Note: the PDK is modified. The flow below ran on ASAP7 with modified .lib files, in which the cells' delays, pin capacitances and power were randomly rescaled. The results are therefore not those of the original ASAP7. The other PDK files (.lef, .gds, wire RC) are unchanged.

===== src/rtl/run_supervisor.sv =====
// Run controller: holds the core in reset, waits for masked done flags, drains, and flags a timeout.
// Outputs are registered and track the state. Optional watch capture is built with RUN_SNAPSHOT_EN.
module run_supervisor #(
  parameter int NUM_DONE       = 1,
  parameter int RESET_CYCLES   = 1,
  parameter int DRAIN_CYCLES   = 10,
  parameter int TIMEOUT_CYCLES = 100,
  parameter int CNT_W          = 16,
  parameter int DATA_W         = 32
) (
  input  logic                clk,
  input  logic                reset,
  input  logic                start,
  input  logic                abort,
  input  logic [NUM_DONE-1:0] done_mask,
  input  logic [NUM_DONE-1:0] done_in,
`ifdef RUN_SNAPSHOT_EN
  input  logic [DATA_W-1:0]   watch,
  output logic [DATA_W-1:0]   snapshot,
`endif
  output logic                dut_reset,
  output logic                running,
  output logic                finished,
  output logic                timed_out,
  output logic [CNT_W-1:0]    cycle_count
);

  typedef enum logic [2:0] {
    S_IDLE, S_HOLD, S_RUN, S_DRAIN, S_DONE_OK, S_DONE_TO
  } state_t;

  localparam logic [CNT_W-1:0] HOLD_LAST    = CNT_W'(RESET_CYCLES - 1);
  localparam logic [CNT_W-1:0] DRAIN_LAST   = CNT_W'(DRAIN_CYCLES - 1);
  localparam logic [CNT_W-1:0] TIMEOUT_LAST = CNT_W'(TIMEOUT_CYCLES - 1);

  if (TIMEOUT_CYCLES < 1 || DATA_W < 1 || NUM_DONE < 1) begin : g_bad_cfg
    $error("run_supervisor: TIMEOUT_CYCLES, DATA_W and NUM_DONE must be >= 1");
  end

  state_t              state, next_state;
  logic [CNT_W-1:0]    cnt;
  logic [NUM_DONE-1:0] mask_q;
  logic [NUM_DONE-1:0] sticky;
  logic                accept;
  logic                complete;
  logic                in_phase;
  logic                dut_reset_d, running_d, finished_d, timed_out_d;

  // Current-cycle done_in counts too, so a single-cycle pulse completes immediately.
  assign complete = (mask_q != '0) && (((sticky | done_in) & mask_q) == mask_q);
  assign in_phase = (state == S_HOLD) || (state == S_RUN) || (state == S_DRAIN);

  always_ff @(posedge clk or negedge reset) begin
    if (!reset) state <= S_IDLE;
    else        state <= next_state;
  end

  always_comb begin
    next_state = state;
    accept     = 1'b0;
    case (state)
      S_IDLE, S_DONE_OK, S_DONE_TO: begin
        if (start) begin
          accept     = 1'b1;
          next_state = (RESET_CYCLES == 0) ? S_RUN : S_HOLD;
        end
      end
      S_HOLD: begin
        if (cnt == HOLD_LAST) next_state = S_RUN;
      end
      S_RUN: begin
        // Completion takes priority over a coincident timeout.
        if (complete)                 next_state = (DRAIN_CYCLES == 0) ? S_DONE_OK : S_DRAIN;
        else if (cnt == TIMEOUT_LAST) next_state = S_DONE_TO;
      end
      S_DRAIN: begin
        if (cnt == DRAIN_LAST) next_state = S_DONE_OK;
      end
      default: next_state = S_IDLE;
    endcase
    if (abort) begin
      next_state = S_IDLE;
      accept     = 1'b0;
    end
  end

  always_comb begin
    dut_reset_d = (next_state == S_IDLE) || (next_state == S_HOLD);
    running_d   = (next_state == S_HOLD) || (next_state == S_RUN) || (next_state == S_DRAIN);
    finished_d  = (next_state == S_DONE_OK) || (next_state == S_DONE_TO);
    timed_out_d = (next_state == S_DONE_TO);
  end

  always_ff @(posedge clk or negedge reset) begin
    if (!reset) begin
      dut_reset <= 1'b1;
      running   <= 1'b0;
      finished  <= 1'b0;
      timed_out <= 1'b0;
    end else begin
      dut_reset <= dut_reset_d;
      running   <= running_d;
      finished  <= finished_d;
      timed_out <= timed_out_d;
    end
  end

  // Phase counter restarts on every state change, so each phase counts from zero.
  always_ff @(posedge clk or negedge reset) begin
    if (!reset) begin
      cnt         <= '0;
      cycle_count <= '0;
      mask_q      <= '0;
      sticky      <= '0;
    end else begin
      if (next_state != state) cnt <= '0;
      else if (in_phase)       cnt <= cnt + CNT_W'(1);

      if (accept) begin
        cycle_count <= '0;
        mask_q      <= done_mask;
        sticky      <= '0;
      end else if (state == S_RUN) begin
        sticky <= sticky | done_in;
        if (cycle_count != '1) cycle_count <= cycle_count + CNT_W'(1);
      end
    end
  end

`ifdef RUN_SNAPSHOT_EN
  always_ff @(posedge clk or negedge reset) begin
    if (!reset)                                              snapshot <= '0;
    else if (accept)                                         snapshot <= '0;
    else if (state == S_RUN && next_state != S_RUN && !abort) snapshot <= watch;
  end
`endif

endmodule


===== config.mk =====
export PLATFORM = asap7
export DESIGN_NAME = run_supervisor
export DESIGN_NICKNAME = d
export VERILOG_FILES = /design/src/rtl/run_supervisor.sv
export SDC_FILE = /design/constraint.sdc
export NUM_CORES = 1
export LEC_CHECK = 0
export ABC_AREA = 0
export BC_NLDM_LIB_FILES = /design/modified/asap7sc7p5t_AO_RVT_FF_nldm_211120.lib /design/modified/asap7sc7p5t_INVBUF_RVT_FF_nldm_220122.lib /design/modified/asap7sc7p5t_OA_RVT_FF_nldm_211120.lib /design/modified/asap7sc7p5t_SIMPLE_RVT_FF_nldm_211120.lib /design/modified/asap7sc7p5t_SEQ_RVT_FF_nldm_220123.lib
export BUFFER_PORTS_ARGS = -buffer_cell BUFx2_ASAP7_75t_R
export CAP_MARGIN = 10
export CORE_ASPECT_RATIO = 0.5
export CORE_MARGIN = 3
export CORE_UTILIZATION = 40
export CORNER = BC
export DETAILED_ROUTE_END_ITERATION = 6
export PLACE_DENSITY = 0.68
export SYNTH_ARGS = -nofsm -noshare
export SYNTH_HDL_FRONTEND = slang
export SYNTH_SLANG_ARGS = --single-unit

===== constraint.sdc =====
# times in ps, capacitances in fF
create_clock -name clk -period 420 [get_ports clk]
set_input_delay 84 -clock clk [delete_from_list [all_inputs] [get_ports clk]]
set_output_delay 84 -clock clk [all_outputs]
set_load 1 [all_outputs]

===== asap7_excerpts/config.mk =====
# Some lines of asap7/config.mk
# The design's config.mk overrides what is set with ?=.
export DONT_USE_CELLS          = *x1p*_ASAP7* *xp*_ASAP7*
export DONT_USE_CELLS          += SDF* ICG*
export IO_PLACER_H             ?= M4
export IO_PLACER_V             ?= M5
export MIN_ROUTING_LAYER       ?= M2
export MIN_CLK_ROUTING_LAYER   ?= M4
export MAX_ROUTING_LAYER       ?= M7

===== asap7_excerpts/tech.lef =====
# Some lines of asap7/lef/asap7_tech_1x_201209.lef
LAYER M1
  TYPE ROUTING ;
  DIRECTION VERTICAL ;
  PITCH 0.036 ;
  WIDTH 0.018 ;
END M1
LAYER M2
  TYPE ROUTING ;
  DIRECTION HORIZONTAL ;
  WIDTH 0.018 ;
  PITCH 0.045 0.036 ;
END M2
LAYER M3
  TYPE ROUTING ;
  DIRECTION VERTICAL ;
  PITCH 0.036 ;
  WIDTH 0.018 ;
END M3
LAYER M4
  TYPE ROUTING ;
  DIRECTION HORIZONTAL ;
  PITCH 0.048 ;
  WIDTH 0.024 ;
END M4
LAYER M5
  TYPE ROUTING ;
  DIRECTION VERTICAL ;
  PITCH 0.048 ;
  WIDTH 0.024 ;
END M5
LAYER M6
  TYPE ROUTING ;
  DIRECTION HORIZONTAL ;
  PITCH 0.064 ;
  WIDTH 0.032 ;
END M6
LAYER M7
  TYPE ROUTING ;
  DIRECTION VERTICAL ;
  PITCH 0.064 ;
  WIDTH 0.032 ;
  TYPE ROUTING ;
  DIRECTION VERTICAL ;
END M7
# Some lines of asap7/lef/asap7sc7p5t_28_R_1x_220121a.lef
SITE asap7sc7p5t
  CLASS CORE ;
  SIZE 0.054 BY 0.270 ;
END asap7sc7p5t

===== asap7_excerpts/setRC.tcl =====
# Some lines of asap7/setRC.tcl
# kohm/um and fF/um, for estimates until the routed wires are extracted.
set_layer_rc -layer M2 -resistance 4.62311E-02 -capacitance 1.84542E-01
set_layer_rc -layer M3 -resistance 3.63251E-02 -capacitance 1.53955E-01
set_layer_rc -layer M4 -resistance 2.03083E-02 -capacitance 1.89434E-01
set_layer_rc -layer M5 -resistance 1.93005E-02 -capacitance 1.71593E-01
set_layer_rc -layer M6 -resistance 1.18619E-02 -capacitance 1.76146E-01
set_layer_rc -layer M7 -resistance 1.25311E-02 -capacitance 1.47030E-01
set_wire_rc -signal -resistance 3.23151E-02 -capacitance 1.73323E-01
set_wire_rc -clock -resistance 5.13971E-02 -capacitance 1.44549E-01

===== asap7_excerpts/modified/cells.lib =====
/* modified .lib (not the original values) */
/* Excerpt of the modified library that the flow read. It holds, for a selection of cell families,
   the type with the most total area after synthesis of run 1. Some cells of the worst setup path
   after layout of run 1 are included. Some of that path's arcs have their delay table, with only
   the index points near the path's slews and loads. Where several tables fit an arc's edges, the
   slowest sets its delay; tables that set no delay on this path are left out. Further tables are
   examples, with their first few index points only. All files have the units and conditions of the
   first. Other cells, attributes and tables are omitted. */
/* /design/modified/asap7sc7p5t_AO_RVT_FF_nldm_211120.lib (modified) */
library (asap7sc7p5t_AO_RVT_FF_nldm_211120) {
  delay_model : table_lookup;
  capacitive_load_unit (1,ff);
  leakage_power_unit : "1pW";
  time_unit : "1ps";
  voltage_unit : "1V";
  nom_voltage : 0.77;
  lu_table_template (delay_template_7x7_x1) {
    variable_1 : input_net_transition;
    variable_2 : total_output_net_capacitance;
  }
  cell (AO211x2_ASAP7_75t_R) {
    area : 0.23328;
    pin (Y) {
      direction : output;
      function : "(A1 * A2) + (B) + (C)";
      timing () {
        related_pin : "C";
        timing_sense : positive_unate;
        timing_type : combinational;
        when : "(A1 * !A2 * !B)";
        cell_rise (delay_template_7x7_x1) {
          index_1 ("5, 10, 20, 40");
          index_2 ("1.44, 2.88, 5.76");
          values ( \
            "26.6006, 30.8349, 38.0935", \
            "28.9595, 33.1794, 40.3996", \
            "33.9125, 38.1177, 45.3428", \
            "41.411, 45.7906, 53.1429" \
          );
        }
      }
    }
    pin (A1) {
      direction : input;
      capacitance : 1.18886;
      rise_capacitance : 1.17033;
      fall_capacitance : 1.18886;
    }
    pin (A2) {
      direction : input;
      capacitance : 1.12655;
      rise_capacitance : 1.11585;
      fall_capacitance : 1.12655;
    }
    pin (B) {
      direction : input;
      capacitance : 1.0755;
      rise_capacitance : 1.05728;
      fall_capacitance : 1.0755;
    }
    pin (C) {
      direction : input;
      capacitance : 1.12344;
      rise_capacitance : 1.12344;
      fall_capacitance : 1.12105;
    }
  }
  cell (AO21x1_ASAP7_75t_R) {
    area : 0.08748;
    leakage_power () {
      value : 146.807;
    }
    pin (Y) {
      direction : output;
      function : "(A1 * A2) + (B)";
    }
    pin (A1) {
      direction : input;
      capacitance : 0.73781;
      rise_capacitance : 0.73781;
      fall_capacitance : 0.7278;
    }
    pin (A2) {
      direction : input;
      capacitance : 0.754666;
      rise_capacitance : 0.754666;
      fall_capacitance : 0.754461;
    }
    pin (B) {
      direction : input;
      capacitance : 0.755011;
      rise_capacitance : 0.745913;
      fall_capacitance : 0.755011;
    }
  }
}
/* /design/modified/asap7sc7p5t_INVBUF_RVT_FF_nldm_220122.lib (modified) */
library (asap7sc7p5t_INVBUF_RVT_FF_nldm_211120) {
  lu_table_template (delay_template_7x7_x1) {
    variable_1 : input_net_transition;
    variable_2 : total_output_net_capacitance;
  }
  cell (BUFx2_ASAP7_75t_R) {
    area : 0.0729;
    leakage_power () {
      value : 91.3275;
    }
    pin (Y) {
      direction : output;
      function : "A";
      timing () {
        related_pin : "A";
        timing_sense : positive_unate;
        timing_type : combinational;
        cell_rise (delay_template_7x7_x1) {
          index_1 ("5, 10");
          index_2 ("1.44, 2.88, 5.76");
          values ( \
            "12.9613, 15.2973, 19.4394", \
            "14.5188, 16.8487, 20.9934" \
          );
        }
      }
    }
    pin (A) {
      direction : input;
      capacitance : 0.755925;
      rise_capacitance : 0.755925;
      fall_capacitance : 0.755485;
    }
  }
  cell (INVx1_ASAP7_75t_R) {
    area : 0.04374;
    leakage_power () {
      value : 65.5586;
    }
    pin (Y) {
      direction : output;
      function : "!A";
      timing () {
        related_pin : "A";
        timing_sense : negative_unate;
        timing_type : combinational;
        cell_rise (delay_template_7x7_x1) {
          index_1 ("5, 10");
          index_2 ("0.72, 1.44, 2.88");
          values ( \
            "5.40546, 7.46082, 11.4855", \
            "6.94372, 9.21103, 13.2176" \
          );
        }
      }
    }
    pin (A) {
      direction : input;
      capacitance : 0.717902;
      rise_capacitance : 0.717862;
      fall_capacitance : 0.717902;
    }
  }
}
/* /design/modified/asap7sc7p5t_OA_RVT_FF_nldm_211120.lib (modified) */
library (asap7sc7p5t_OA_RVT_FF_nldm_211120) {
  lu_table_template (delay_template_7x7_x1) {
    variable_1 : input_net_transition;
    variable_2 : total_output_net_capacitance;
  }
  cell (OAI21x1_ASAP7_75t_R) {
    area : 0.11664;
    leakage_power () {
      value : 144.688;
    }
    pin (Y) {
      direction : output;
      function : "(!A1 * !A2) + (!B)";
      timing () {
        related_pin : "A1";
        timing_sense : negative_unate;
        timing_type : combinational;
        cell_rise (delay_template_7x7_x1) {
          index_1 ("5, 10");
          index_2 ("0.72, 1.44, 2.88");
          values ( \
            "9.45388, 11.8296, 16.4263", \
            "11.3206, 13.6591, 18.2698" \
          );
        }
      }
    }
    pin (A1) {
      direction : input;
      capacitance : 1.5614;
      rise_capacitance : 1.5614;
      fall_capacitance : 1.5434;
    }
    pin (A2) {
      direction : input;
      capacitance : 1.35944;
      rise_capacitance : 1.35779;
      fall_capacitance : 1.35944;
    }
    pin (B) {
      direction : input;
      capacitance : 1.7374;
      rise_capacitance : 1.73662;
      fall_capacitance : 1.7374;
    }
  }
}
/* /design/modified/asap7sc7p5t_SIMPLE_RVT_FF_nldm_211120.lib (modified) */
library (asap7sc7p5t_SIMPLE_RVT_FF_nldm_250407) {
  lu_table_template (delay_template_7x7) {
    variable_1 : input_net_transition;
    variable_2 : total_output_net_capacitance;
  }
  power_lut_template (power_template_7x7) {
    variable_1 : input_transition_time;
    variable_2 : total_output_net_capacitance;
  }
  cell (AND3x1_ASAP7_75t_R) {
    area : 0.08748;
    cell_leakage_power : 130.899;
    leakage_power () {
      value : 130.899;
    }
    pin (Y) {
      direction : output;
      function : "(A * B * C)";
      internal_power () {
        related_pin : "C";
        rise_power (power_template_7x7) {
          index_1 ("5, 10, 20");
          index_2 ("0.72, 1.44");
          values ( \
            "0.358504, 0.368239", \
            "0.347933, 0.357563", \
            "0.338125, 0.344425" \
          );
        }
      }
    }
    pin (A) {
      direction : input;
      capacitance : 0.842785;
      rise_capacitance : 0.841624;
      fall_capacitance : 0.842785;
    }
    pin (B) {
      direction : input;
      capacitance : 0.790057;
      rise_capacitance : 0.790057;
      fall_capacitance : 0.775646;
    }
    pin (C) {
      direction : input;
      capacitance : 0.832588;
      rise_capacitance : 0.832588;
      fall_capacitance : 0.817187;
    }
  }
  cell (AND4x1_ASAP7_75t_R) {
    area : 0.10206;
    pin (Y) {
      direction : output;
      function : "(A * B * C * D)";
      timing () {
        related_pin : "C";
        timing_sense : positive_unate;
        timing_type : combinational;
        cell_rise (delay_template_7x7) {
          index_1 ("20, 40");
          index_2 ("0.72, 1.44");
          values ( \
            "28.568, 32.0826", \
            "31.2503, 34.8776" \
          );
        }
      }
    }
    pin (A) {
      direction : input;
      capacitance : 0.848291;
      rise_capacitance : 0.846741;
      fall_capacitance : 0.848291;
    }
    pin (B) {
      direction : input;
      capacitance : 0.791878;
      rise_capacitance : 0.791878;
      fall_capacitance : 0.778278;
    }
    pin (C) {
      direction : input;
      capacitance : 0.789623;
      rise_capacitance : 0.789623;
      fall_capacitance : 0.774815;
    }
    pin (D) {
      direction : input;
      capacitance : 0.812772;
      rise_capacitance : 0.812772;
      fall_capacitance : 0.797024;
    }
  }
  cell (AND4x2_ASAP7_75t_R) {
    area : 0.11664;
    pin (Y) {
      direction : output;
      function : "(A * B * C * D)";
      timing () {
        related_pin : "A";
        timing_sense : positive_unate;
        timing_type : combinational;
        cell_rise (delay_template_7x7) {
          index_1 ("20, 40, 80, 160, 320");
          index_2 ("1.44, 2.88, 5.76");
          values ( \
            "33.7395, 37.7241, 44.2101", \
            "39.6495, 43.6925, 50.229", \
            "47.9963, 51.9883, 58.525", \
            "59.9182, 64.0648, 70.6568", \
            "76.8169, 81.3494, 88.3552" \
          );
        }
      }
      timing () {
        related_pin : "B";
        timing_sense : positive_unate;
        timing_type : combinational;
        cell_rise (delay_template_7x7) {
          index_1 ("20, 40, 80");
          index_2 ("2.88, 5.76, 11.52");
          values ( \
            "38.1941, 44.6836, 55.6381", \
            "42.8431, 49.4035, 60.4078", \
            "49.7548, 56.3961, 67.5582" \
          );
        }
      }
    }
    pin (A) {
      direction : input;
      capacitance : 0.847334;
      rise_capacitance : 0.845941;
      fall_capacitance : 0.847334;
    }
    pin (B) {
      direction : input;
      capacitance : 0.791598;
      rise_capacitance : 0.791598;
      fall_capacitance : 0.777504;
    }
    pin (C) {
      direction : input;
      capacitance : 0.788663;
      rise_capacitance : 0.788663;
      fall_capacitance : 0.774112;
    }
    pin (D) {
      direction : input;
      capacitance : 0.811536;
      rise_capacitance : 0.811536;
      fall_capacitance : 0.795764;
    }
  }
  cell (NAND2x1_ASAP7_75t_R) {
    area : 0.08748;
    cell_leakage_power : 85.4367;
    leakage_power () {
      value : 85.4367;
    }
    pin (Y) {
      direction : output;
      function : "(!A) + (!B)";
      timing () {
        related_pin : "A";
        timing_sense : negative_unate;
        timing_type : combinational;
        cell_rise (delay_template_7x7) {
          index_1 ("5, 10");
          index_2 ("0.72, 1.44, 2.88");
          values ( \
            "8.45288, 10.6353, 14.8777", \
            "10.2394, 12.4349, 16.7062" \
          );
        }
      }
    }
    pin (A) {
      direction : input;
      capacitance : 1.18688;
      rise_capacitance : 1.18688;
      fall_capacitance : 1.14984;
    }
    pin (B) {
      direction : input;
      capacitance : 1.1886;
      rise_capacitance : 1.18683;
      fall_capacitance : 1.1886;
    }
  }
  cell (NOR2x1_ASAP7_75t_R) {
    area : 0.08748;
    cell_leakage_power : 65.5982;
    leakage_power () {
      value : 65.5982;
    }
    pin (Y) {
      direction : output;
      function : "(!A * !B)";
      timing () {
        related_pin : "A";
        timing_sense : negative_unate;
        timing_type : combinational;
        cell_rise (delay_template_7x7) {
          index_1 ("5, 10");
          index_2 ("0.72, 1.44, 2.88");
          values ( \
            "6.79579, 8.68784, 12.3885", \
            "8.01646, 9.9689, 13.688" \
          );
        }
      }
    }
    pin (A) {
      direction : input;
      capacitance : 1.45985;
      rise_capacitance : 1.41069;
      fall_capacitance : 1.45985;
    }
    pin (B) {
      direction : input;
      capacitance : 1.47961;
      rise_capacitance : 1.47961;
      fall_capacitance : 1.47699;
    }
  }
  cell (OR3x1_ASAP7_75t_R) {
    area : 0.08748;
    cell_leakage_power : 126.684;
    leakage_power () {
      value : 126.684;
    }
    pin (Y) {
      direction : output;
      function : "(A) + (B) + (C)";
      timing () {
        related_pin : "A";
        timing_sense : positive_unate;
        timing_type : combinational;
        cell_rise (delay_template_7x7) {
          index_1 ("5, 10");
          index_2 ("0.72, 1.44");
          values ( \
            "9.28654, 11.2215", \
            "10.5947, 12.5321" \
          );
        }
      }
    }
    pin (A) {
      direction : input;
      capacitance : 0.817119;
      rise_capacitance : 0.817119;
      fall_capacitance : 0.815584;
    }
    pin (B) {
      direction : input;
      capacitance : 0.766484;
      rise_capacitance : 0.751825;
      fall_capacitance : 0.766484;
    }
    pin (C) {
      direction : input;
      capacitance : 0.807835;
      rise_capacitance : 0.791454;
      fall_capacitance : 0.807835;
    }
  }
  cell (TIEHIx1_ASAP7_75t_R) {
    area : 0.04374;
    cell_leakage_power : 0.985924;
    leakage_power () {
      value : 0.985924;
    }
    pin (H) {
      direction : output;
      function : "1";
    }
  }
  cell (XNOR2x2_ASAP7_75t_R) {
    area : 0.16038;
    pin (Y) {
      direction : output;
      function : "(A * B) + (!A * !B)";
      timing () {
        related_pin : "B";
        timing_sense : non_unate;
        timing_type : combinational;
        cell_rise (delay_template_7x7) {
          index_1 ("20, 40, 80");
          index_2 ("11.52, 23.04, 46.08");
          values ( \
            "56.1477, 78.4055, 122.796", \
            "61.4133, 83.6535, 128.028", \
            "69.0308, 91.3283, 135.64" \
          );
        }
      }
    }
    pin (A) {
      direction : input;
      capacitance : 1.4502;
      rise_capacitance : 1.44161;
      fall_capacitance : 1.4502;
    }
    pin (B) {
      direction : input;
      capacitance : 1.35922;
      rise_capacitance : 1.35922;
      fall_capacitance : 1.23041;
    }
  }
  cell (XOR2x2_ASAP7_75t_R) {
    area : 0.16038;
    cell_leakage_power : 203.459;
    leakage_power () {
      value : 203.459;
    }
    pin (Y) {
      direction : output;
      function : "(A * !B) + (!A * B)";
      internal_power () {
        related_pin : "B";
        rise_power (power_template_7x7) {
          index_1 ("5, 10");
          index_2 ("1.44, 2.88, 5.76");
          values ( \
            "1.70651, 1.72433, 1.75374", \
            "1.69035, 1.71178, 1.73504" \
          );
        }
      }
    }
    pin (A) {
      direction : input;
      capacitance : 1.33441;
      rise_capacitance : 1.23108;
      fall_capacitance : 1.33441;
    }
    pin (B) {
      direction : input;
      capacitance : 1.44953;
      rise_capacitance : 1.44953;
      fall_capacitance : 1.44077;
    }
  }
}
/* /design/modified/asap7sc7p5t_SEQ_RVT_FF_nldm_220123.lib (modified) */
library (asap7sc7p5t_SEQ_RVT_FF_nldm_220123) {
  lu_table_template (delay_template_7x7) {
    variable_1 : input_net_transition;
    variable_2 : total_output_net_capacitance;
  }
  power_lut_template (passive_power_template_7x1) {
    variable_1 : input_transition_time;
  }
  cell (DFFASRHQNx1_ASAP7_75t_R) {
    area : 0.37908;
    leakage_power () {
      value : 209.738;
    }
    pin (QN) {
      direction : output;
      function : "IQN";
      timing () {
        related_pin : "CLK";
        timing_sense : non_unate;
        timing_type : rising_edge;
        cell_rise (delay_template_7x7) {
          index_1 ("10, 20, 40");
          index_2 ("5.76, 11.52");
          values ( \
            "57.5094, 74.0094", \
            "60.2201, 76.7139", \
            "64.1477, 80.6348" \
          );
        }
      }
    }
    pin (CLK) {
      direction : input;
      capacitance : 0.467931;
      rise_capacitance : 0.467931;
      fall_capacitance : 0.467751;
      internal_power () {
        when : "(!D * !RESETN * !SETN * !QN)";
        rise_power (passive_power_template_7x1) {
          index_1 ("5, 10, 20");
          values ( \
            "0.34119, 0.336253, 0.331471" \
          );
        }
      }
    }
    pin (D) {
      direction : input;
      capacitance : 0.579789;
      rise_capacitance : 0.579789;
      fall_capacitance : 0.577075;
    }
    pin (RESETN) {
      direction : input;
      capacitance : 0.746705;
      rise_capacitance : 0.746705;
      fall_capacitance : 0.744282;
    }
    pin (SETN) {
      direction : input;
      capacitance : 1.08295;
      rise_capacitance : 1.08076;
      fall_capacitance : 1.08295;
    }
    ff (IQN,IQNN) {
      clear : "!SETN";
      clocked_on : "CLK";
      next_state : "!D";
      preset : "!RESETN";
    }
  }
}

The following results are with the modified .lib, not the original.
# == After elaboration in Yosys (flattened, before gate mapping) ==
# Index checks and enable logic that the tools add are counted.
# op_classes
n_addsub,2
eq_ne,15
n_mux,17
bitwise,2
n_reduce_logical,15
# op_table
op,count
$mux W16,5
$add A16 B1 Y16 const B,2
$mux W3,6
$eq A16 B4 Y1 const B,1
$eq A16 B7 Y1 const B,1
$logic_not A16 Y1,1
$ne A16 B16 Y1 const B,1
$eq A3 B2 Y1 const B,4
$eq A3 B3 Y1 const B,4
$pmux W3 S4,1
$eq A3 B1 Y1 const B,2
$logic_not A3 Y1,2
$logic_or A1 B1 Y1,6
$reduce_bool A2 Y1,3
$mux W1,5
$ne A3 B3 Y1,1
$reduce_or A3 Y1,1
$reduce_and A2 Y1,1
$and A1 B1 Y1,1
$eq A1 B1 Y1,1
$logic_and A1 B1 Y1,1
$or A1 B1 Y1,1
# totals
register_bits,41
inputBits,6
output_inout_bits,20
elab_cells,60

# == Depth between registers and ports, before layout ==
# Gate-level depths: netlist of run 1.
# depth
depth_word,10
mapped_depth,8
depth_no_buf,6

# == Least setup slack after synthesis of run 1 ==
# OpenSTA, ideal clock, no wires.
# synth_timing
kind,input -> register
from,input done_in
to,register cnt[0]
setup_time_ps,15.1
t_arrival_ps,327.6
path_slack_ps,77.3
cell_stages,7
cell_sequence,INVx1 AO21x1 OA221x2 OA211x2 AOI211x1 BUFx3 AND4x2
# synth_between
elab_chain_cells,9
elab_cells_between_ends,10
classes_between,eq/ne (2); mux (4); bitwise (2); reduce/logical (2)
# synth_rtl
element,line,text
from (decl),16,"input logic [NUM_DONE-1:0] done_in,"
$or A1 B1 Y1 (*),50,assign complete = (mask_q != '0) && (((sticky | done_in) & mask_q) == mask_q);
$and A1 B1 Y1 (*),50,
$eq A1 B1 Y1 (*),50,
$logic_and A1 B1 Y1 (*),50,
$mux W3 (*),73,if (complete) next_state = (DRAIN_CYCLES == 0) ? S_DONE_OK : S_DRAIN;
$pmux W3 S4 (*),61,case (state)
$mux W3 (*),81,if (abort) begin
$ne A3 B3 Y1 (*),116,if (next_state != state) cnt <= '0;
$mux W16 / $reduce_bool A2 Y1 (equally long branches),-,
to (signal assigned),117,else if (in_phase) cnt <= cnt + CNT_W'(1);
to (decl),41,logic [CNT_W-1:0] cnt;
# Every way passes the cells marked *; elsewhere a longest branch is shown, timed or not.
# A chain may end at the register's enable or synchronous reset.

# == Worst setup path in the final report of run 1 ==
# layout_timing
from,register cnt[7]
to,register cnt[15]
# layout_between
elab_chain_cells,7
elab_cells_between_ends,14
classes_between,add/sub (1); eq/ne (3); mux (8); reduce/logical (2)
# layout_rtl
element,line,text
$eq A16 B7 Y1,74,else if (cnt == TIMEOUT_LAST) next_state = S_DONE_TO;
$mux W3,74,
$mux W3,73,
$pmux W3 S4 (*),61,
$mux W3 (*),81,
via next_state[1],40,"state_t state, next_state;"
$ne A3 B3 Y1 (*),116,
$mux W16 / $reduce_bool A2 Y1 (equally long branches),-,
# The timed path passes the listed nets; every way through them passes the cells marked *. The select of a mux whose other input is x is not followed.

# == Cells and area after synthesis of run 1, for the excerpt's cell types ==
# synth_cells_by_type
cell,count,area_um2
DFFASRHQNx1,40,15.163
AND3x1,19,1.662
AND4x2,14,1.633
XOR2x2,10,1.604
OR3x1,17,1.487
OAI21x1,11,1.283
INVx1,25,1.094
NAND2x1,12,1.050
NOR2x1,9,0.787
BUFx2,9,0.656
XNOR2x2,4,0.642
AO21x1,6,0.525
AND4x1,4,0.408
AO211x2,1,0.233
TIEHIx1,1,0.044
types not in the excerpt (18),53,5.803
total,235,34.073

# == Slew, load and delay along the final worst setup path of run 1 ==
# Loads are pin plus wire capacitance. Wire resistance can move a delay away from a plain table lookup.
# layout_path_start
kind,register -> register
launch_clk_at_ps,42.8
# layout_path_arcs
cell,pins,edge_in_out,input_wire_delay_ps,input_slew_ps,output_load_fF,arc_delay_ps,t_out_ps
DFFASRHQNx1,CLK to QN,rise to rise,0.0,16.8,6.59,61.5,104.3
AND4x2,A to Y,rise to rise,0.5,49.7,2.75,45.2,150.0
AND4x2,B to Y,rise to rise,0.3,20.5,5.31,43.4,193.6
AND4x1,C to Y,rise to rise,0.9,30.4,1.32,32.9,227.4
AO211x2,C to Y,rise to rise,0.1,18.1,4.82,41.7,269.3
XNOR2x2,B to Y,rise to rise,0.7,33.5,16.16,67.0,336.9
AND4x2,A to Y,rise to rise,4.1,81.2,0.64,46.0,387.0
# layout_capture
t_arrival_ps,387.1
required_time_ps,449.7
path_slack_ps,62.6

The following results are with the modified .lib, not the original.
==> impl_results.md, run 1 <==
* Outcome: finished clean
* Worst-path clk slew at 17 ps
* Setup TNS at 0 ps
* Port bufs at 25
* Via-to-Cell Ratio at 6.98
* Gr usage total at 3.34%
* CP startpoint kind: register
* 1st-iter DRT viols at 66
* Post-synthesis sequential area ratio at 44.5%
* Mapped cell area at 34.1 µm²
* Filler cells at 413
* Antenna-violating nets left at 0
* Fin util at 48.0%
* Pwr/cell area at 12500 nW/µm²
* Full die area at 239 µm²
* Clock buffer count from CTS at 5
* Ports at 26
* Slew @ Worst Pin at 137 ps
* DRC viols at 0
* Hold Path Class: reg2reg
* Post_cts resized at 0
* Top_reg_cell synth: DFFASRHQNx1
* FMAX at 2800 MHz
* Post-route minimum period at 357 ps
* Clock root buffer: BUFx4
* Nets at 301
* Die Y at 12.5 µm
* Critical Path End Type: register
* LEAKAGE at 0.0280 µW
* FF+latch count, synth at 40
* Syn-to-layout area delta at 13.8%
* Leading post-synthesis cells by cell area: DFFASRHQNx1 45%, AND3x1 4.9%, AND4x2 4.8%
* Yosys warnings at 1
* Site Rows at 23
* M2 WL at 271 µm
* Clock skew at 2.70 ps
* Commonest cells post-synth: 40 x DFFASRHQNx1, 25 x INVx1, 19 x AND3x1
* Mapped Avg Cell Area at 0.145 µm²
* Distinct cells, synth at 33
* Slew Limit Fails at 0
* Cell with the most instances after synthesis: DFFASRHQNx1
* H-tree levels at 2
* Largest area contributor in the netlist: DFFASRHQNx1
* WL/cell at 1.94 µm
* WP data arrival at 387 ps
* DR vias at 2386
* Required time worst endpoint at 450 ps
* Worst relative slew slack at 57.3%
* Pin count of the biggest net entering global routing at 41
* ANT cells at 0
* Register area at 15.2 µm²
* RSZ-0062 raised after global routing: no
* Max VDD drop at 0.00495 V
* Skew-Pair Late Insertion Delay at 43 ps
* Largest buffer count on any clock path at 2
* Crit Path Category: reg2reg
* Final Cycle Share at 85.1%
* Vias in the first global route at 2184
* HPWL Detailed at 478 µm
* RD Place Congestion at 0.518
* Final Hold Fails at 0
* TritonCTS clock tree: done
* Post-CTS Setup Repair Bufs at 0
* Mapped Cells at 235
* Synth top area share at 44.5%
* Final setup fails at 0
* Routed wl M4 at 34 µm
* # hold bufs at CTS at 0
* Area of the multi-input gates at 16.7 µm²
* Gr ovfl total at 0
* Max-cap viol count at 0
* Share of cells above drive strength 1 at 30.4%
* Core ar. at 80.8 µm²
* Final wirelength at 662 µm
* Asr flop ratio synth at 100%
* Starting Density at 42.2%
* Number of clock sinks at 40
* Number of detailed-route iterations in the first pass at 3
* First-pass GRT wire length at 1060 µm
* Die width at 19.1 µm
* Crit-path max FO at 16
* M3 Wirelength at 333 µm
-- layout make-up --
type,instances,share of cell area [%]
timing repair buffer,26,4.93
clock buffer,6,1.62
clock inverter,2,0.226
tie,40,4.51
sequential,40,39.1
inverter,27,3.12
multi-input combinational,155,43.0
tap,46,3.46
-- sequential cells by signal, summed over array words and instances, names as in the netlist --
register / count
cycle_count: 16
sticky: 1
cnt: 16
finished: 1
mask_q: 1
running: 1
dut_reset: 1
state: 2
timed_out: 1
-- through the flow --
stage | instances | setup WS (ps) | hold slack (ps) | cell area, µm² | power (µW)
3_5_place_dp | 334 | 59.0 | 53.5 | 38.1 | 390
2_1_floorplan | 274 | 77.3 | 52.1 | 35.8 | 379
4_1_cts | 342 | 65.2 | 54.0 | 38.8 | 484
5_1_grt | 342 | 56.7 | 54.1 | 38.8 | 499
3_3_place_gp | 334 | 65.2 | 53.5 | 38.1 | 387
6_report | 342 | 62.6 | 54.3 | 38.8 | 483
-- placed cells by master, fill, tap and decap left out, types with 2 or more instances in the layout --
master       Yosys  final
XOR2x2          10     10
AND2x2           9      9
OAI21x1         11     11
TIEHIx1          1     40
NOR2x1           9      9
XNOR2x2          4      4
OR3x1           17     17
AND4x2          14     14
AND3x1          19     19
AND4x1           4      4
OR5x1            3      3
OR4x1            8      8
INVx1           25     27
BUFx2            9     25
BUFx4            0      5
OA211x2          4      4
OA21x2           4      4
INVx2            2      2
DFFASRHQNx1     40     40
AND5x1           6      6
OR2x2            6      6
AO21x1           6      6
NAND2x1         12     12
-- per-layer routing --
layer / global-route usage, % / share of wire [%] / up-vias
M6: 0 / 0 / 0
M4: 0.728 / 5.1 / 23
M2: 7.26 / 41 / 1346
M3: 7.03 / 50 / 115
M7: 0 / 0 / -
M5: 1.10 / 3.5 / 0
M1: - / - / 902
-- where the power goes --
group	internal [µW]	leakage, µW	total (µW)	switching, µW
combinational	106	0.0229	238	132
sequential	119	0.00450	149	30.5
clock	50.8	0.000568	95.6	44.8
-- worst max-delay path: stages (launching register included) --
cell and delay [ps]:
DFFASRHQNx1 62, AND4x2 45, AND4x2 43, AND4x1 33, AO211x2 42, XNOR2x2 67, AND4x2 46
-- cells by family (layout without fill, tap and decap cells) --
logic type             count (synthesis)  count (layout)  synth area share, %
flip-flops                            40              40                 44.5
buffers and inverters                 39              61                 6.42
AND/OR/NAND/NOR                      111             111                 31.6
other                                  1              40                0.128
AO/OA/AOI/OAI                         30              30                 10.8
XOR/XNOR                              14              14                 6.59
-- final timing paths --
kind / from / to / slack [ps] / cells past startpoint
setup reg to reg: cnt[7] / cnt[15] / 63 / 6
hold reg to reg: mask_q / mask_q / 54 / 2
hold / removal: mask_q / mask_q / 54 / 2
min in group asynchronous: reset / timed_out / 61 / 1
setup / recovery: cnt[7] / cnt[15] / 63 / 6
max in group asynchronous: reset / dut_reset / 313 / 1
(Power assumes the default switching activity.)
==> run 2, diff against run 1 <==
Settings changed: CELL_PAD_IN_SITES_DETAIL_PLACEMENT set to 0, CELL_PAD_IN_SITES_GLOBAL_PLACEMENT set to 1, PLACE_DENSITY 0.68 to 0.78.
The following results are with the modified .lib, not the original.
==> run 2 against run 1 <==
Effect of this change: first-iteration DRC count decreased by 14%; global-route usage down 0.12 points; non-clock buffer count unchanged; largest power group unchanged; register-to-register slack barely moved; worst setup slack lost 0.95 ps; sequential cell count unchanged; sequential share of layout area is the same; clock skew grew 0.059 ps.
==> impl_results.md, run 2 (synthesis gave the netlist of run 1 again) <==
* Outcome: finished clean
* HPWL Detailed at 465 µm
* Gr usage total at 3.22%
* Site Rows at 23
* Max VDD drop at 0.00461 V
* Number of detailed-route iterations in the first pass at 4
* M3 Wirelength at 300 µm
* Clock root buffer: BUFx4
* FMAX at 2790 MHz
* Hold Path Class: in2reg
* Vias in the first global route at 2130
* Antenna-violating nets left at 0
* Final setup fails at 0
* Core ar. at 80.8 µm²
* H-tree levels at 2
* Share of cells above drive strength 1 at 30.4%
* Critical Path End Type: register
* Syn-to-layout area delta at 13.8%
* Placed insts at 334
* RSZ-0062 raised after global routing: no
* TritonCTS clock tree: done
* Non-Filler Instances at 342
* RD Place Congestion at 0.524
* Worst relative slew slack at 58.9%
* WL/cell at 1.85 µm
* Worst-path clk slew at 17 ps
* Final wirelength at 633 µm
* Final Hold Fails at 0
* Required time worst endpoint at 449 ps
* Starting Density at 42.2%
* Skew-Pair Late Insertion Delay at 43 ps
* LEAKAGE at 0.0280 µW
* Setup TNS at 0 ps
* Ports at 26
* Post_cts resized at 0
* Nets at 301
* Slew @ Worst Pin at 132 ps
* Via-to-Cell Ratio at 6.85
* Final Cycle Share at 85.3%
* M2 WL at 262 µm
* Die Y at 12.5 µm
* Gr ovfl total at 0
* Most frequent cells in the layout: 40 x DFFASRHQNx1, 40 x TIEHIx1, 27 x INVx1
* 1st-iter DRT viols at 57
* WP data arrival at 387 ps
* # hold bufs at CTS at 0
* Slew Limit Fails at 0
* Port bufs at 25
* Post-route minimum period at 358 ps
* Post-CTS Setup Repair Bufs at 0
* Pwr/cell area at 12400 nW/µm²
* Routed wl M4 at 38 µm
* Number of clock sinks at 40
* ANT cells at 0
* Fin util at 48.0%
* Die width at 19.1 µm
* Full die area at 239 µm²
* Top Registers: cnt x16, cycle_count x16, state x2
* DRC viols at 0
* Max-cap viol count at 0
* DR vias at 2344
* First-pass GRT wire length at 1020 µm
* Pin count of the biggest net entering global routing at 41
* Largest buffer count on any clock path at 2
* Clock buffer count from CTS at 5
* Crit-path max FO at 16
* CP startpoint kind: register
* Clock skew at 2.75 ps
* Crit Path Category: reg2reg
[run 2: final cells by class]
cell class | instances | area (µm²)
fill | 435 | 42.0
multi-input combinational | 155 | 16.7
sequential | 40 | 15.2
timing repair buffer | 26 | 1.91
tie | 40 | 1.75
tap | 46 | 1.34
inverter | 27 | 1.21
clock buffer | 6 | 0.627
clock inverter | 2 | 0.0875
[run 2: path summary, 6_finish.rpt]
kind                        start             end  slack (ps)  cells after the start
max                        cnt[7]         cnt[11]          62                      6
min                         abort        state[0]          54                      2
max reg2reg                cnt[7]         cnt[11]          62                      6
min reg2reg                mask_q          mask_q          55                      2
max in group asynchronous   reset       dut_reset         314                      1
min in group asynchronous   reset  cycle_count[2]          60                      1
[run 2: routing by layer]
metal,share of wire [%],up-vias,track usage (%)
M1,-,902,-
M2,41,1307,7.33
M3,47,116,6.27
M4,6.0,19,0.744
M5,4.7,0,1.25
M6,0,0,0
M7,0,-,0
[run 2: per-stage QoR]
stage          area, µm²  hold WS, ps  total power (µW)  setup WS (ps)
6_report            38.8         54.5               482           61.6
5_1_grt             38.8         53.4               499           56.5
4_1_cts             38.8         53.6               484           68.1
3_5_place_dp        38.1         54.1               389           61.5
3_3_place_gp        38.1         53.5               387           64.0
2_1_floorplan       35.8         52.1               379           77.3
[run 2: where the power goes]
group	switching, µW	total (µW)	leakage (µW)	internal (µW)
Sequential	29.8	149	0.00450	119
Clock	44.4	95.1	0.000568	50.8
Combinational	132	238	0.0229	106
[run 2: worst max-delay path, cell delays in order, from the launching register on]
cell	delay [ps]
DFFASRHQNx1	62
AND4x2	45
AND4x2	44
AND4x1	32
AO211x2	41
XNOR2x2	66
AND4x2	46
==> run 3, diff against run 2 <==
==> constraint.sdc (replaced) <==
# times in ps, capacitances in fF
create_clock -name clk -period 420 [get_ports clk]
set_input_delay 21 -clock clk [delete_from_list [all_inputs] [get_ports clk]]
set_output_delay 21 -clock clk [all_outputs]
set_load 1 [all_outputs]
The following results are with the modified .lib, not the original.
==> run 3 against run 2 <==
Effect of this change: final area grew 1.2%; clock skew shrank 0.12 ps; critical path depth is the same; via count grew 1.4%; maximum frequency grew 1.2%; combinational power is essentially flat; wire length grew 6.3%; sequential share of layout area shrank 0.45 points; total power grew 6.0%; sequential power is essentially flat; worst hold slack lost 51 ps; critical endpoint is now cnt[5]; largest cell class unchanged.
==> impl_results.md, run 3 (synthesis gave the netlist of run 1 again) <==
* Full die area at 239 µm²
* Clock buffer count from CTS at 5
* Via-to-Cell Ratio at 6.89
* FMAX at 2820 MHz
* DR vias at 2376
* Starting Density at 42.2%
* Crit Path Category: reg2reg
* Number of detailed-route iterations in the first pass at 4
* Worst setup startpoint: cnt[7]
* H-tree levels at 2
* Outcome: finished clean
* Required time worst endpoint at 449 ps
* Core ar. at 80.8 µm²
* Die width at 19.1 µm
* Worst-path clk slew at 18 ps
* RSZ-0062 raised after global routing: no
* DP Worst Slack at 71.8 ps
* Dpl cell area at 38.1 µm²
* RR Startpoint: cnt[7]
* Fin area at 39.2 µm²
* Hold Startpoint: abort
* Max-cap viol count at 0
* RD Place Congestion at 0.551
* Final setup fails at 0
* Vias in the first global route at 2200
* HPWL Detailed at 493 µm
* Clock root buffer: BUFx4
* DRC viols at 0
* Final wirelength at 673 µm
* Syn-to-layout area delta at 15.1%
* LEAKAGE at 0.0284 µW
* Ports at 26
* Max VDD drop at 0.00540 V
* WL/cell at 1.95 µm
* Antenna-violating nets left at 0
* # hold bufs at CTS at 2
* Filler cells at 423
* Worst relative slew slack at 58.9%
* Critical Path End Type: register
* Share of cells above drive strength 1 at 31.8%
* Nets at 304
* First-pass GRT wire length at 1090 µm
* Die Y at 12.5 µm
* WP data arrival at 384 ps
* Port bufs at 25
* Fin util at 48.5%
* Gr usage total at 3.48%
* Post-route minimum period at 354 ps
* Slew @ Worst Pin at 132 ps
* Site Rows at 23
* Final Hold Fails at 0
* TritonCTS clock tree: done
* Worst r2r path cells at 6
* Crit-path max FO at 16
* Crit path largest cell delay at 65 ps
* Pwr/cell area at 13000 nW/µm²
* Skew-Pair Late Insertion Delay at 44 ps
* Top Registers: cnt x16, cycle_count x16, state x2
* Post-CTS Setup Repair Bufs at 0
* CP max-delay cell: XNOR2x2
* Clock skew at 2.63 ps
* Cell mode on critical path: AND4x2
* Power Total at 511 µW
* Gr ovfl total at 0
* 1st-iter DRT viols at 57
* Post_cts resized at 0
* CP Cell Sequence: AND4x2 > AND4x2 > AND4x1 > AO211x2 > XNOR2x2 > AND5x1
* Pin count of the biggest net entering global routing at 41
* ANT cells at 0
* Largest buffer count on any clock path at 2
* Hold depth at 3
* Final Cycle Share at 84.3%
* CP startpoint kind: register
* Hold Path Class: in2reg
* Number of clock sinks at 40
* Slew Limit Fails at 0
* Setup TNS at 0 ps
* Final critical-path setup slack at 65.8 ps
* Most frequent cells in the layout: 40 x DFFASRHQNx1, 40 x TIEHIx1, 28 x BUFx2
-- run 3: cell type report --
class | count | area [µm²] | share of cell area (%)
sequential | 40 | 15.2 | 38.7
multi-input combinational | 155 | 16.7 | 42.5
clock buffer | 7 | 0.860 | 2.19
clock inverter | 1 | 0.0875 | 0.223
tie | 40 | 1.75 | 4.46
timing repair buffer | 29 | 2.13 | 5.43
tap | 46 | 1.34 | 3.42
inverter | 27 | 1.21 | 3.09
-- run 3: worst paths after layout --
check                                 end  slack (ps)
setup reg to reg                   cnt[5]          66
hold / removal                   state[0]           3
min in group asynchronous  cycle_count[5]           8
hold reg to reg                    mask_q          55
setup / recovery                   cnt[5]          66
max in group asynchronous       dut_reset         359
-- run 3: through the flow --
stage,hold WS (ps),instances
3_3_place_gp,38.5,334
2_1_floorplan,-4.79,274
6_report,3.22,345
4_1_cts,0.263,344
5_1_grt,2.28,345
3_5_place_dp,39.6,334
-- run 3: worst max-delay path: cells and delay by family, from the launching register on --
family          cells  cell delay [ps]
compound gates      1               41
xor+xnor            1               65
flops               1               62
simple gates        4              166
-- run 3: per-layer routing --
layer	wire, µm	up-vias	global-route usage (%)
M3	328	101	6.96
M6	0	0	0
M2	276	1340	7.66
M4	36	27	0.922
M7	0	-	0
M5	31	0	1.32
M1	-	908	-
-- run 3: power breakdown --
part	leakage (µW)	switching [µW]	internal (µW)	total (µW)
logic	0.0230	133	106	239
clock network	0.000873	49.6	73.4	123
registers	0.00450	30.1	119	149
